## src/rtl/hazard_pkg.sv

```systemverilog
// Shared types and constants for the hazard unit: multi-cycle FSM states
// and the operand-forward select encoding.
package hazard_pkg;

  typedef enum logic {
    IDLE,
    MC_BUSY
  } mc_state_e;

  localparam logic [1:0] FWD_RF = 2'b00;
  localparam logic [1:0] FWD_W  = 2'b01;
  localparam logic [1:0] FWD_M  = 2'b10;

endpackage

```

## src/rtl/hazard_mc_timer.sv

```systemverilog
// Multi-cycle execute tracker: holds an op in E for MC_LAT cycles and
// freezes completely while the memory stage is waiting.
module hazard_mc_timer
  import hazard_pkg::*;
#(
  parameter int MC_LAT = 4
) (
  input  logic clk,
  input  logic reset,
  input  logic start,
  input  logic freeze,
  output logic busy,
  output logic stall
);

  localparam int CW = $clog2(MC_LAT);
  // The start cycle is the first of the MC_LAT, and the zero-count cycle is the last.
  localparam logic [CW-1:0] LOAD = CW'(MC_LAT - 2);

  mc_state_e state;
  logic [CW-1:0] count;

  always_ff @(posedge clk) begin
    if (reset) begin
      state <= IDLE;
      count <= '0;
    end else if (!freeze) begin
      case (state)
        IDLE: begin
          if (start) begin
            state <= MC_BUSY;
            count <= LOAD;
          end
        end
        MC_BUSY: begin
          if (count != '0) count <= count - CW'(1);
          else             state <= IDLE;
        end
        default: state <= IDLE;
      endcase
    end
  end

  assign stall = !freeze && ((state == IDLE && start) || (state == MC_BUSY && count != '0));
  assign busy  = (state == MC_BUSY) || (state == IDLE && start && !freeze);

endmodule

```

## src/rtl/hazard_mc.sv

```systemverilog
// Pipeline hazard unit: operand forwarding, load-use and branch handling,
// memory-wait and multi-cycle-op stalls, plus a saturating stall counter.
module hazard_mc
  import hazard_pkg::*;
#(
  parameter int REG_AW = 4,
  parameter int PC_IDX = 15,
  parameter int MC_LAT = 4,
  parameter int BP_EN  = 1,
  parameter int CNT_W  = 32
) (
  input  logic              CLK,
  input  logic              Reset,
  input  logic [REG_AW-1:0] RA1D,
  input  logic [REG_AW-1:0] RA2D,
  input  logic [REG_AW-1:0] RA1E,
  input  logic [REG_AW-1:0] RA2E,
  input  logic [REG_AW-1:0] WA3E,
  input  logic              MemtoRegE,
  input  logic              RegWriteE,
  input  logic              PCSrcE,
  input  logic              MCStartE,
  input  logic [REG_AW-1:0] WA3M,
  input  logic [REG_AW-1:0] RA2M,
  input  logic              RegWriteM,
  input  logic              MemWriteM,
  input  logic              MemtoRegM,
  input  logic              MemReadyM,
  input  logic [REG_AW-1:0] WA3W,
  input  logic              RegWriteW,
  input  logic              MemtoRegW,
  output logic              StallF,
  output logic              StallD,
  output logic              StallE,
  output logic              StallM,
  output logic              FlushD,
  output logic              FlushE,
  output logic              FlushM,
  output logic              FlushW,
  output logic [1:0]        ForwardAE,
  output logic [1:0]        ForwardBE,
  output logic              ForwardM,
  output logic              BusyMC,
  output logic [CNT_W-1:0]  StallCnt
);

  localparam logic [REG_AW-1:0] PC = REG_AW'(PC_IDX);

  logic mem_wait, mc_stall, mc_busy, branch, ldr_raw, ldr_stall;

  assign mem_wait = !MemReadyM && (MemtoRegM || MemWriteM);

  hazard_mc_timer #(.MC_LAT(MC_LAT)) u_timer (
    .clk   (CLK),
    .reset (Reset),
    .start (MCStartE),
    .freeze(mem_wait),
    .busy  (mc_busy),
    .stall (mc_stall)
  );

  // Lower-priority hazards are masked so they never flush a stage that a higher one holds.
  assign branch    = PCSrcE && !mem_wait && !mc_busy;
  assign ldr_raw   = (RA1D == WA3E || RA2D == WA3E) && MemtoRegE && RegWriteE && !PCSrcE;
  assign ldr_stall = ldr_raw && !mem_wait && !mc_stall;

  always_comb begin
    StallF = 1'b0;
    StallD = 1'b0;
    StallE = 1'b0;
    StallM = 1'b0;
    FlushD = 1'b1;
    FlushE = 1'b1;
    FlushM = 1'b1;
    FlushW = 1'b1;
    BusyMC = 1'b0;
    if (!Reset) begin
      StallF = mem_wait || mc_stall || ldr_stall;
      StallD = mem_wait || mc_stall || ldr_stall;
      StallE = mem_wait || mc_stall;
      StallM = mem_wait;
      FlushD = branch;
      FlushE = ldr_stall || (branch && BP_EN == 0);
      FlushM = mc_stall;
      FlushW = mem_wait;
      BusyMC = mc_busy;
    end
  end

  // M has priority over W; the PC register always comes from the register file.
  always_comb begin
    ForwardAE = FWD_RF;
    ForwardBE = FWD_RF;
    if (!Reset && RA1E != PC) begin
      if (RegWriteM && RA1E == WA3M)      ForwardAE = FWD_M;
      else if (RegWriteW && RA1E == WA3W) ForwardAE = FWD_W;
    end
    if (!Reset && RA2E != PC) begin
      if (RegWriteM && RA2E == WA3M)      ForwardBE = FWD_M;
      else if (RegWriteW && RA2E == WA3W) ForwardBE = FWD_W;
    end
  end

  assign ForwardM = !Reset && (RA2M == WA3W) && MemWriteM && MemtoRegW && RegWriteW && (RA2M != PC);

  always_ff @(posedge CLK) begin
    if (Reset)                              StallCnt <= '0;
    else if (StallF && StallCnt != '1)      StallCnt <= StallCnt + CNT_W'(1);
  end

endmodule

```

## config.mk

```make
export PLATFORM = asap7
export DESIGN_NAME = hazard_mc
export DESIGN_NICKNAME = d
export VERILOG_FILES = /design/src/rtl/hazard_pkg.sv /design/src/rtl/hazard_mc_timer.sv /design/src/rtl/hazard_mc.sv
export SDC_FILE = /design/constraint.sdc
export NUM_CORES = 1
export LEC_CHECK = 0
export ABC_AREA = 1
export BUFFER_PORTS_ARGS = -buffer_cell BUFx2_ASAP7_75t_R
export CELL_PAD_IN_SITES_DETAIL_PLACEMENT = 2
export CELL_PAD_IN_SITES_GLOBAL_PLACEMENT = 2
export CORE_MARGIN = 1
export CORE_UTILIZATION = 36
export CORNER = BC
export CTS_CLUSTER_DIAMETER = 40
export DETAILED_ROUTE_END_ITERATION = 12
export PLACE_DENSITY_LB_ADDON = 0.1
export SETUP_SLACK_MARGIN = 50.0
export SLEW_MARGIN = 20
export SYNTH_ARGS = -nofsm -noshare
export SYNTH_HDL_FRONTEND = slang
export SYNTH_SLANG_ARGS = --single-unit
```

## constraint.sdc

```tcl
# times in ps, capacitances in fF
create_clock -name CLK -period 490 [get_ports CLK]
set_input_delay 147 -clock CLK [delete_from_list [all_inputs] [get_ports CLK]]
set_output_delay 147 -clock CLK [all_outputs]
set_load 3 [all_outputs]
```

Yosys cells after proc, flatten, opt, wreduce, memory -nomap -nowiden:

Index checks and enable logic that the tools add are counted.

* latch bits: 0
* bits in writable memories: 0
* memories: 0
* memory bits (read-only): 0
* flip-flop bits (word level): 35

* multiply operators: 0
* bitwise logic cells: 2
* shifts and indexed selects: 0
* mux-type cells: 20
* $add $sub $neg: 2
* divide/modulo/power cells: 0
* order comparisons: 0
* reductions and logical operators: 38
* eq/ne operators: 13

Operators by type and width (count)
* $add A32 B1 Y32 const B: 1
* $ne A32 B32 Y1 const B: 1
* $eq A4 B4 Y1: 7
* $logic_and A1 B1 Y1: 24
* $mux W1: 12
* $mux W2: 6
* $ne A4 B4 Y1 const B: 3
* $logic_not A1 Y1: 6
* $logic_or A1 B1 Y1: 6
* $ne A2 B2 Y1 const B: 2
* $pmux W2 S2: 1
* $reduce_and A3 Y1: 1
* $not A1 Y1: 2
* $pmux W1 S2: 1
* $reduce_bool A2 Y1: 1
* $sub A2 B1 Y2 const B: 1

Depth between registers and ports, before layout:

Gate-level depths: netlist of run 1.

* depth after elaboration: 10
* gate-level depth with buffers: 10
* mapped depth without buffers: 9

Cells and area by module:

From an unflattened synthesis of run 1, not the netlist that was laid out.

* cells, all modules: 405
* area total of the unflattened synthesis: 48.449 µm²

Modules (own cells, without submodules)
* hazard_mc: area each 45.956 µm², instances 1, sequential area each 9.331 µm², cells each 385
* hazard_mc_timer: area each 2.493 µm², instances 1, sequential area each 0.875 µm², cells each 20

Worst setup path before layout of run 1:

OpenSTA, ideal clock, no wires.

* path type: input -> output
* start: input MemReadyM
* end: output StallF
* buffers on the path: 1
* slack: 65.7 ps
* arrival: 277.3 ps
* data required time: 343.0 ps
* cell stages on the path: 7
* cells stage by stage: INVx1 -> OAI21x1 -> NAND3x1 -> INVx1 -> NAND2x1 -> AOI21x1 -> BUFx2

* word-level cells in the longest chain between the ends: 8

Ends and longest elaborated chain
* start, declared: line hazard_mc.sv:28 `input logic MemReadyM,`
* $logic_not A1 Y1 *: line hazard_mc.sv:51 `assign mem_wait = !MemReadyM && (MemtoRegM || MemWriteM);`
* $logic_and A1 B1 Y1 *: line hazard_mc.sv:51
* $logic_not A1 Y1: line hazard_mc_timer.sv:44, hazard_mc.sv:65
* $logic_and A1 B1 Y1: line hazard_mc_timer.sv:44 `assign stall = !freeze && ((state == IDLE && start) || (state == MC_BUSY && count != '0));`
* $logic_not A1 Y1: line hazard_mc.sv:65 `assign ldr_stall = ldr_raw && !mem_wait && !mc_stall;`
* $logic_and A1 B1 Y1: line hazard_mc.sv:65
* $logic_or A1 B1 Y1 *
* $mux W1 *
* end, declared: line hazard_mc.sv:32 `output logic StallF,`

Every way passes the cells marked *; elsewhere a longest branch is shown, timed or not.

Worst setup path after layout of run 1:

* start: input WA3E[1]
* end: output StallF

* word-level cells in the longest chain between the ends: 9

Ends and longest elaborated chain
* start, declared: line hazard_mc.sv:18 `input logic [REG_AW-1:0] WA3E,`
* $eq A4 B4 Y1: line hazard_mc.sv:64 `assign ldr_raw = (RA1D == WA3E || RA2D == WA3E) && MemtoRegE && RegWriteE && !PCSrcE;`
* $logic_or A1 B1 Y1 *: line hazard_mc.sv:64
* $logic_and A1 B1 Y1 * (3 in a row): line hazard_mc.sv:64
* $logic_and A1 B1 Y1 * (2 in a row): line hazard_mc.sv:65
* $logic_or A1 B1 Y1 *: line hazard_mc.sv:78 `StallF = mem_wait || mc_stall || ldr_stall;`
* $mux W1 *: line hazard_mc.sv:77 `if (!Reset) begin`

Marked as above.

==> flow_summary_export.csv, run 1 <==
group,metric,value,unit
synthesis,netlist_instances,387,
power_and_ir_drop,power_density,4950,nW/um2
clocking,ctsHoldBuffers,0,
sta,fin_crit,431,ps
die,start_util,36.5,%
route,antenna_left,0,
global_routing,grt_max_degree,23,
setup_path,worst-path-buf-inv,2,
status,outcome,"completed",
setup_path,cp_top_family,"simple AND/OR/NAND/NOR gates",
global_routing,globalRouteTotalUtil,7.61,%
setup_path,path_max_fanout,7,
route,drtIter0Drc,33,
clocking,cts_max_level,2,
sta,tns,0,ps
die,coreArea,123,um2
power_and_ir_drop,leakage,33.7,nW
sta,rsz0062_at_grt,"false",
setup_path,cp.required,343,ps
global_routing,grt_pass1_vias,3684,
final_layout,mostFrequentLayoutCells,"BUFx2, NAND2x1, INVx1",
placed_design,port_buffers,89,
power_and_ir_drop,ir_worst_vdd,1970,uV
setup_path,worstSetupPathType,"primary input to output port",
route,drc_errors,0,
synthesis,synth.distinct_cells,29,
synthesis,synth_nets,431,
setup_path,startpoint_type,"primary input",
synthesis,synth_warnings,1,
sta,hold_violations,0,
sta,min_period_over_period,88.0,%
die,io_pins,90,
clocking,numCtsBuffers,5,
die,chipHeight,13.2,um
final_layout,n_antenna_cell,0,
clocking,clk_path_buf_depth,2,
setup_path,crit_chain,"BUFx2, XOR2x2, NOR2x1, NAND2x1, NAND2x1, NAND2x1, AOI21x1, BUFx2",
sta,maxSlewViolCount,0,
final_layout,area_delta_synth_final,21.3,%
synthesis,synth_seq_cells,35,
setup_path,cp-end-kind,"output port",
global_routing,overflow,0,
synthesis,ys_seq_area_share,22.7,%
synthesis,synthesis.area,45.0,um2
global_routing,grt_pass1_wl,1.73,mm
setup_path,cp_slowest_cell,"BUFx2",
sta,clock_skew,2.69,ps
die,die-area,174,um2
final_layout,layout_commonest_cell,"BUFx2",
setup_path,cpMostUsedCell,"NAND2x1",
placed_design,dp_hpwl,867,um
final_layout,nets,524,
clocking,cts_tree,"done",
route,routed_wl,1.06,mm
die,row_count,41,
synthesis,synth_flop_cell,"DFFHQNx1",
synthesis,synthArstFlopShare,0,%
setup_path,crit_path_max_incr_delay,26,ps
final_layout,drive_gt1_share,37.4,%
setup_path,cp_data_arrival_time,284,ps
route,drt-vias-per-instance,5.92,
sta,worst_pin_slew,128,ps
sta,setup_viol,0,
sta,fmax,2320,MHz
final_layout,final_area,54.5,um2
route,vias,3335,
route,detail_route.wl_per_cell,1.88,um
placed_design,placed_area,53.4,um2
flow_run,cap_violations,0,
clocking,clock_latency,42,ps
route,drt_first_pass_iters,3,
clocking,clock-root-buffer,"BUFx4",
placed_design,place_congestion,0.544,
clocking,cts.clk_slew.worst_paths,16,ps
die,die_w,13.2,um
clocking,cts.sinks,35,
min_path,hp-class,"flop to flop",
sta,slew_headroom,59.9,%
final_layout,fill_cells,848,
synthesis,syn_area_per_cell,0.116,um2
==> synth_stat cells, types with 3 or more instances <==
cell       n  share of area [%]
NOR2x1    53                 10
AND3x1    15                2.9
NAND2x1   64                 12
AND2x2    14                2.7
AO21x1     5               0.97
DFFHQNx1  35                 23
AOI21x1   28                7.3
AND4x1     6                1.4
OAI21x1   25                6.5
OA21x2     5                1.1
XNOR2x2   14                5.0
NOR3x1     4                1.4
BUFx2      9                1.5
XOR2x2    32                 11
INVx1     56                5.4
OR4x1      3               0.68
AND5x1     3               0.78
==> through the flow <==
| stage | power [mW] | util [%] | setup WS (ps) | hold slack [ps] | std cells |
|---|---|---|---|---|---|
| 2_1_floorplan | 0.177 | - | 65.7 | 50.9 | 387 |
| 3_3_place_gp | 0.197 | 43.3 | 56.0 | 49.3 | 551 |
| 3_5_place_dp | 0.198 | 43.3 | 53.9 | 50.5 | 551 |
| 4_1_cts | 0.272 | 44.0 | 53.9 | 51.0 | 559 |
| 5_1_grt | 0.279 | 44.3 | 51.0 | 52.7 | 563 |
| 6_report | 0.270 | 44.3 | 58.8 | 49.4 | 563 |
==> sequential cells by signal, indices dropped and copies added (netlist names) <==
name,cells
u_timer.state,1
u_timer.count,2
StallCnt,32
==> tightest hold or removal path: stages (launching register included) <==
cell,delay (ps)
DFFHQNx1,40
INVx1,9
AOI21x1,7
NOR2x1,6
==> logic make-up after synthesis <==
kind of cell	Yosys count	synth area share, %
simple gates	169	35.3
xor+xnor	46	16.4
flops	35	22.7
compound gates	69	18.1
buf+inv	68	7.55
==> final cells by class <==
class | count | area, um2 | share of cell area [%]
clock buffers | 8 | 0.816 | 1.50
inverters | 57 | 2.51 | 4.60
multi-input cells | 284 | 31.4 | 57.5
flip-flops and latches | 35 | 10.2 | 18.7
well taps | 82 | 2.39 | 4.38
repair buffers | 97 | 7.25 | 13.3
==> path summary, 6_finish.rpt <==
path	cells past startpoint	to	startpoint	slack [ps]
max reg2reg	9	StallCnt[22]	StallCnt[0]	164
max	8	StallF	WA3E[1]	59
min	3	StallCnt[31]	StallCnt[31]	49
min reg2reg	3	StallCnt[31]	StallCnt[31]	49
==> metal layers <==
layer	GRT usage, %	vias up	wire length (um)
M1	-	1402	-
M2	15.6	1757	418
M3	16.2	128	531
M4	2.60	48	63
M5	2.48	0	43
M6	0	0	0
M7	0	-	0
==> timing repair <==
action / in CTS / in global routing
endpoints found under the setup margin: 0 / 2
resized for setup: 0 / 0
setup buffers: 0 / 4
==> power by group <==
group	internal, mW	switching (mW)
Sequential	0.112	0.00377
Clock	0.0368	0.0379
Combinational	0.0370	0.0423
No activity file was read; power rests on OpenSTA's default activity.
==> run 2: changes to the inputs <==
==> constraint.sdc (replaced) <==
# times in ps, capacitances in fF
create_clock -name CLK -period 510 [get_ports CLK]
set_input_delay 153 -clock CLK [delete_from_list [all_inputs] [get_ports CLK]]
set_output_delay 153 -clock CLK [all_outputs]
set_load 3 [all_outputs]
==> flow_summary_export.csv, run 2 (same netlist as run 1, synthesis figures left out) <==
group,metric,value,unit
global_routing,globalRouteTotalUtil,7.61,%
route,detail_route.wl_per_cell,1.88,um
die,coreArea,123,um2
setup_path,cp.required,357,ps
final_layout,mostFrequentLayoutCells,"BUFx2, NAND2x1, INVx1",
min_path,hp-class,"flop to flop",
clocking,cts.sinks,35,
final_layout,drive_gt1_share,37.3,%
sta,slew_headroom,60.1,%
setup_path,worst-path-buf-inv,4,
final_layout,fill_cells,877,
die,io_pins,90,
route,drt-vias-per-instance,5.99,
clocking,cts_resized,0,
final_layout,top_regs,"StallCnt: 32 flops, u_timer.count: 2 flops, u_timer.state: 1 flops",
setup_path,worstSetupPathType,"primary input to output port",
die,start_util,36.5,%
clocking,clock_latency,43,ps
flow_run,cap_violations,0,
route,drtIter0Drc,28,
sta,fin_crit,450,ps
final_layout,seq_area,10.2,um2
final_layout,area_delta_synth_final,20.9,%
clocking,numCtsBuffers,5,
sta,clock_skew,3.35,ps
status,outcome,"completed",
setup_path,cp-end-kind,"output port",
global_routing,grt_max_degree,23,
final_layout,n_antenna_cell,0,
sta,rsz0062_at_grt,"false",
global_routing,overflow,0,
final_layout,multi_input_area,31.4,um2
sta,fmax,2220,MHz
final_layout,final_area,54.4,um2
final_layout,layout_commonest_cell,"BUFx2",
power_and_ir_drop,ir_worst_vdd,2010,uV
sta,setup_viol,0,
placed_design,dp_hpwl,867,um
sta,worst_pin_slew,128,ps
final_layout,largest_reg_flops,32,
setup_path,path_max_fanout,8,
placed_design,port_buffers,89,
die,chipHeight,13.2,um
route,antenna_left,0,
sta,hold_ws,49.5,ps
route,drt_first_pass_iters,2,
placed_design,placed_area,53.3,um2
setup_path,cp_top_family,"buffers and inverters",
global_routing,grt_pass1_wl,1.73,mm
sta,hold_violations,0,
setup_path,startpoint_type,"primary input",
placed_design,pre_cts_ws,54.3,ps
route,vias,3364,
setup_path,cp_data_arrival_time,297,ps
global_routing,grt_pass1_vias,3744,
die,die_w,13.2,um
sta,tns,0,ps
power_and_ir_drop,power_density,4670,nW/um2
final_layout,nets,523,
setup_path,crit_path_max_incr_delay,26,ps
sta,min_period_over_period,88.3,%
power_and_ir_drop,leakage,33.6,nW
sta,maxSlewViolCount,0,
setup_path,cp_slowest_cell,"BUFx2",
setup_path,crit_chain,"BUFx2, INVx1, OAI21x1, NAND3x1, INVx1, NAND2x1, AOI21x1, BUFx2",
final_layout,top_register,"StallCnt",
sta,setup_ws,59.6,ps
clocking,cts.clk_slew.worst_paths,16,ps
die,row_count,41,
clocking,cts_max_level,2,
route,drc_errors,0,
clocking,clk_path_buf_depth,2,
die,die-area,174,um2
placed_design,place_congestion,0.529,
clocking,cts_tree,"done",
clocking,clock-root-buffer,"BUFx4",
route,routed_wl,1.06,mm
-- run 2: cell types whose count changed in the layout (fill, tap and decap cells not counted), sizes merged --
cell	previous run	this run
BUF	105	102
INV	57	59
-- run 2: worst paths after layout --
path | end | from | slack (ps) | cells after the start
setup reg to reg | StallCnt[17] | StallCnt[4] | 178 | 9
hold reg to reg | StallCnt[31] | StallCnt[31] | 49 | 3
setup / recovery | StallD | MemReadyM | 60 | 8
hold / removal | StallCnt[31] | StallCnt[31] | 49 | 3
-- run 2: tightest hold or removal path, stage by stage, from the launching register on --
cell      delay, ps
DFFHQNx1         40
INVx1             9
AOI21x1           7
NOR2x1            6
-- run 2: final cells by class --
type / instances / area share [%]
multi-input cells: 284 / 57.7
flip-flops and latches: 35 / 18.8
repair buffers: 96 / 13.2
inverters: 57 / 4.61
well taps: 82 / 4.40
clock buffers: 6 / 1.07
clock inverters: 2 / 0.268
-- run 2: per-stage QoR --
stage	power [mW]	instances	util [%]
floorplan	0.170	387	-
global placement	0.190	550	43.3
CTS	0.255	558	43.9
global route	0.263	562	44.2
finish	0.254	562	44.2
detailed placement	0.190	550	43.3
-- run 2: metal layers --
| layer | vias to the layer above | global-route usage (%) | routed length (um) |
|---|---|---|---|
| M1 | 1400 | - | - |
| M2 | 1797 | 15.9 | 428 |
| M3 | 116 | 16.0 | 520 |
| M4 | 51 | 2.55 | 62 |
| M5 | 0 | 2.55 | 47 |
| M6 | 0 | 0 | 0 |
| M7 | - | 0 | 0 |
-- run 2: repair_timing --
item | CTS | global route
setup buffers | 0 | 4
hold endpoints to repair | 0 | 0
setup endpoints to repair | 0 | 2
hold buffers | 0 | 0
-- run 2: where the power goes --
part	switching (mW)	total (mW)	internal, mW
clock network	0.0384	0.0665	0.0281
logic	0.0408	0.0762	0.0353
registers	0.00356	0.111	0.108
total	0.0828	0.254	0.171
==> run 3: changes to the inputs <==
--- a/config.mk
+++ b/config.mk
@@ -9,12 +9,13 @@
 export BUFFER_PORTS_ARGS = -buffer_cell BUFx2_ASAP7_75t_R
 export CELL_PAD_IN_SITES_DETAIL_PLACEMENT = 2
 export CELL_PAD_IN_SITES_GLOBAL_PLACEMENT = 2
+export CORE_ASPECT_RATIO = 1.1
 export CORE_MARGIN = 1
 export CORE_UTILIZATION = 36
 export CORNER = BC
 export CTS_CLUSTER_DIAMETER = 40
 export DETAILED_ROUTE_END_ITERATION = 12
-export PLACE_DENSITY_LB_ADDON = 0.1
+export PLACE_DENSITY = 0.87
 export SETUP_SLACK_MARGIN = 50.0
 export SLEW_MARGIN = 20
 export SYNTH_ARGS = -nofsm -noshare
==> flow_summary_export.csv, run 3 (same netlist as run 1, synthesis figures left out) <==
group,metric,value,unit
status,outcome,"completed",
setup_path,crit_path_max_incr_delay,26,ps
route,routed_wl,1.09,mm
power_and_ir_drop,leakage,33.4,nW
route,drtIter0Drc,17,
sta,setup_viol,0,
route,vias,3384,
power_and_ir_drop,ir_worst_vdd,1780,uV
setup_path,worstSetupPathType,"primary input to output port",
clocking,cts_tree,"done",
route,wl_m2,411,um
setup_path,startpoint_type,"primary input",
setup_path,crit_chain,"BUFx2, INVx1, OAI21x1, NAND3x1, INVx1, NAND2x1, AOI21x1, BUFx2",
setup_path,cp_slowest_cell,"BUFx2",
die,io_pins,90,
setup_path,cp.required,357,ps
power_and_ir_drop,p_total,0.247,mW
final_layout,drive_gt1_share,36.9,%
sta,rsz0062_at_grt,"false",
global_routing,grt_pass1_vias,3674,
die,start_util,36.6,%
sta,tns,0,ps
route,detail_route.wl_per_cell,1.94,um
sta,fmax,2220,MHz
placed_design,port_buffers,89,
power_and_ir_drop,power_density,4560,nW/um2
sta,maxSlewViolCount,0,
sta,slew_headroom,58.8,%
sta,hold_violations,0,
die,die-area,174,um2
clocking,ctsHoldBuffers,0,
setup_path,cp-end-kind,"output port",
die,die_w,12.7,um
min_path,hp-class,"flop to flop",
global_routing,grt_max_degree,30,
route,drt-vias-per-instance,6.01,
placed_design,dp_hpwl,883,um
setup_path,cp_data_arrival_time,297,ps
route,m3_wirelength,564,um
route,antenna_left,0,
route,wl_m4,74,um
route,drc_errors,0,
die,coreArea,123,um2
sta,fin_crit,450,ps
clocking,cts.sinks,35,
sta,worst_pin_slew,132,ps
final_layout,largest_reg_flops,32,
flow_run,cap_violations,0,
clocking,cts_max_level,2,
setup_path,rrSetupSlack,212,ps
global_routing,overflow,0,
die,chipHeight,13.7,um
clocking,clk_path_buf_depth,2,
placed_design,place_congestion,0.542,
setup_path,path_max_fanout,8,
final_layout,mostFrequentLayoutCells,"BUFx2, NAND2x1, INVx1",
clocking,clock_latency,41,ps
final_layout,top_register,"StallCnt",
sta,clock_skew,2.15,ps
final_layout,nets,522,
global_routing,globalRouteTotalUtil,7.83,%
final_layout,n_antenna_cell,0,
final_layout,layout_commonest_cell,"BUFx2",
global_routing,grt_pass1_wl,1.78,mm
sta,min_period_over_period,88.2,%
final_layout,area_delta_synth_final,20.5,%
clocking,clock-root-buffer,"BUFx4",
final_layout,top_regs,"StallCnt: 32 flops, u_timer.count: 2 flops, u_timer.state: 1 flops",
clocking,cts.clk_slew.worst_paths,15,ps
die,row_count,43,
clocking,numCtsBuffers,5,
route,drt_first_pass_iters,2,
## run 3: path summary, 6_finish.rpt
check,start,end,cells after the start
worst min-delay path,StallCnt[31],StallCnt[31],3
worst min register to register,StallCnt[31],StallCnt[31],3
worst max register to register,StallCnt[0],StallCnt[6],9
worst max-delay path,MemReadyM,StallF,8
## run 3: area by class of cell
class / instances / area, um2
tap: 86 / 2.51
clock buffer: 6 / 0.583
multi-input combinational: 284 / 31.4
timing repair buffer: 95 / 7.01
fill: 840 / 68.7
inverter: 57 / 2.51
sequential: 35 / 10.2
## run 3: per-layer routing
| layer | track usage (%) | part of all wire (%) | up-vias |
|---|---|---|---|
| M7 | 0 | 0 | - |
| M6 | 0 | 0 | 0 |
| M5 | 2.48 | 3.9 | 0 |
| M4 | 2.95 | 6.8 | 44 |
| M3 | 16.8 | 52 | 135 |
| M2 | 15.7 | 38 | 1809 |
| M1 | - | - | 1396 |
## run 3: repair_timing
action                                  CTS  global route
endpoints found under the setup margin    0             2
gates resized for setup                   0             0
setup buffers                             0             3
## run 3: critical path: cells and delay by family
| family | cells | cell delay [ps] |
|---|---|---|
| AND/OR/NAND/NOR | 2 | 42 |
| buffers and inverters | 4 | 53 |
| AO/OA/AOI/OAI | 2 | 45 |
## run 3: power breakdown
part | switching (mW) | total [mW] | internal, mW
sequential | 0.00357 | 0.111 | 0.108
clock | 0.0343 | 0.0604 | 0.0261
combinational | 0.0409 | 0.0755 | 0.0347
## run 3: through the flow
step | area, um2 | util, % | worst slack (ps) | std cells | hold slack (ps)
finish | 54.2 | 44.1 | 60.2 | 563 | 49.4
global route | 54.2 | 44.1 | 51.6 | 563 | 52.6
CTS | 53.9 | 43.9 | 52.2 | 560 | 50.1
detailed placement | 53.3 | 43.4 | 52.4 | 554 | 49.6
global placement | 53.3 | 43.4 | 55.9 | 554 | 49.2
floorplan | 45.0 | - | 73.7 | 387 | 50.9
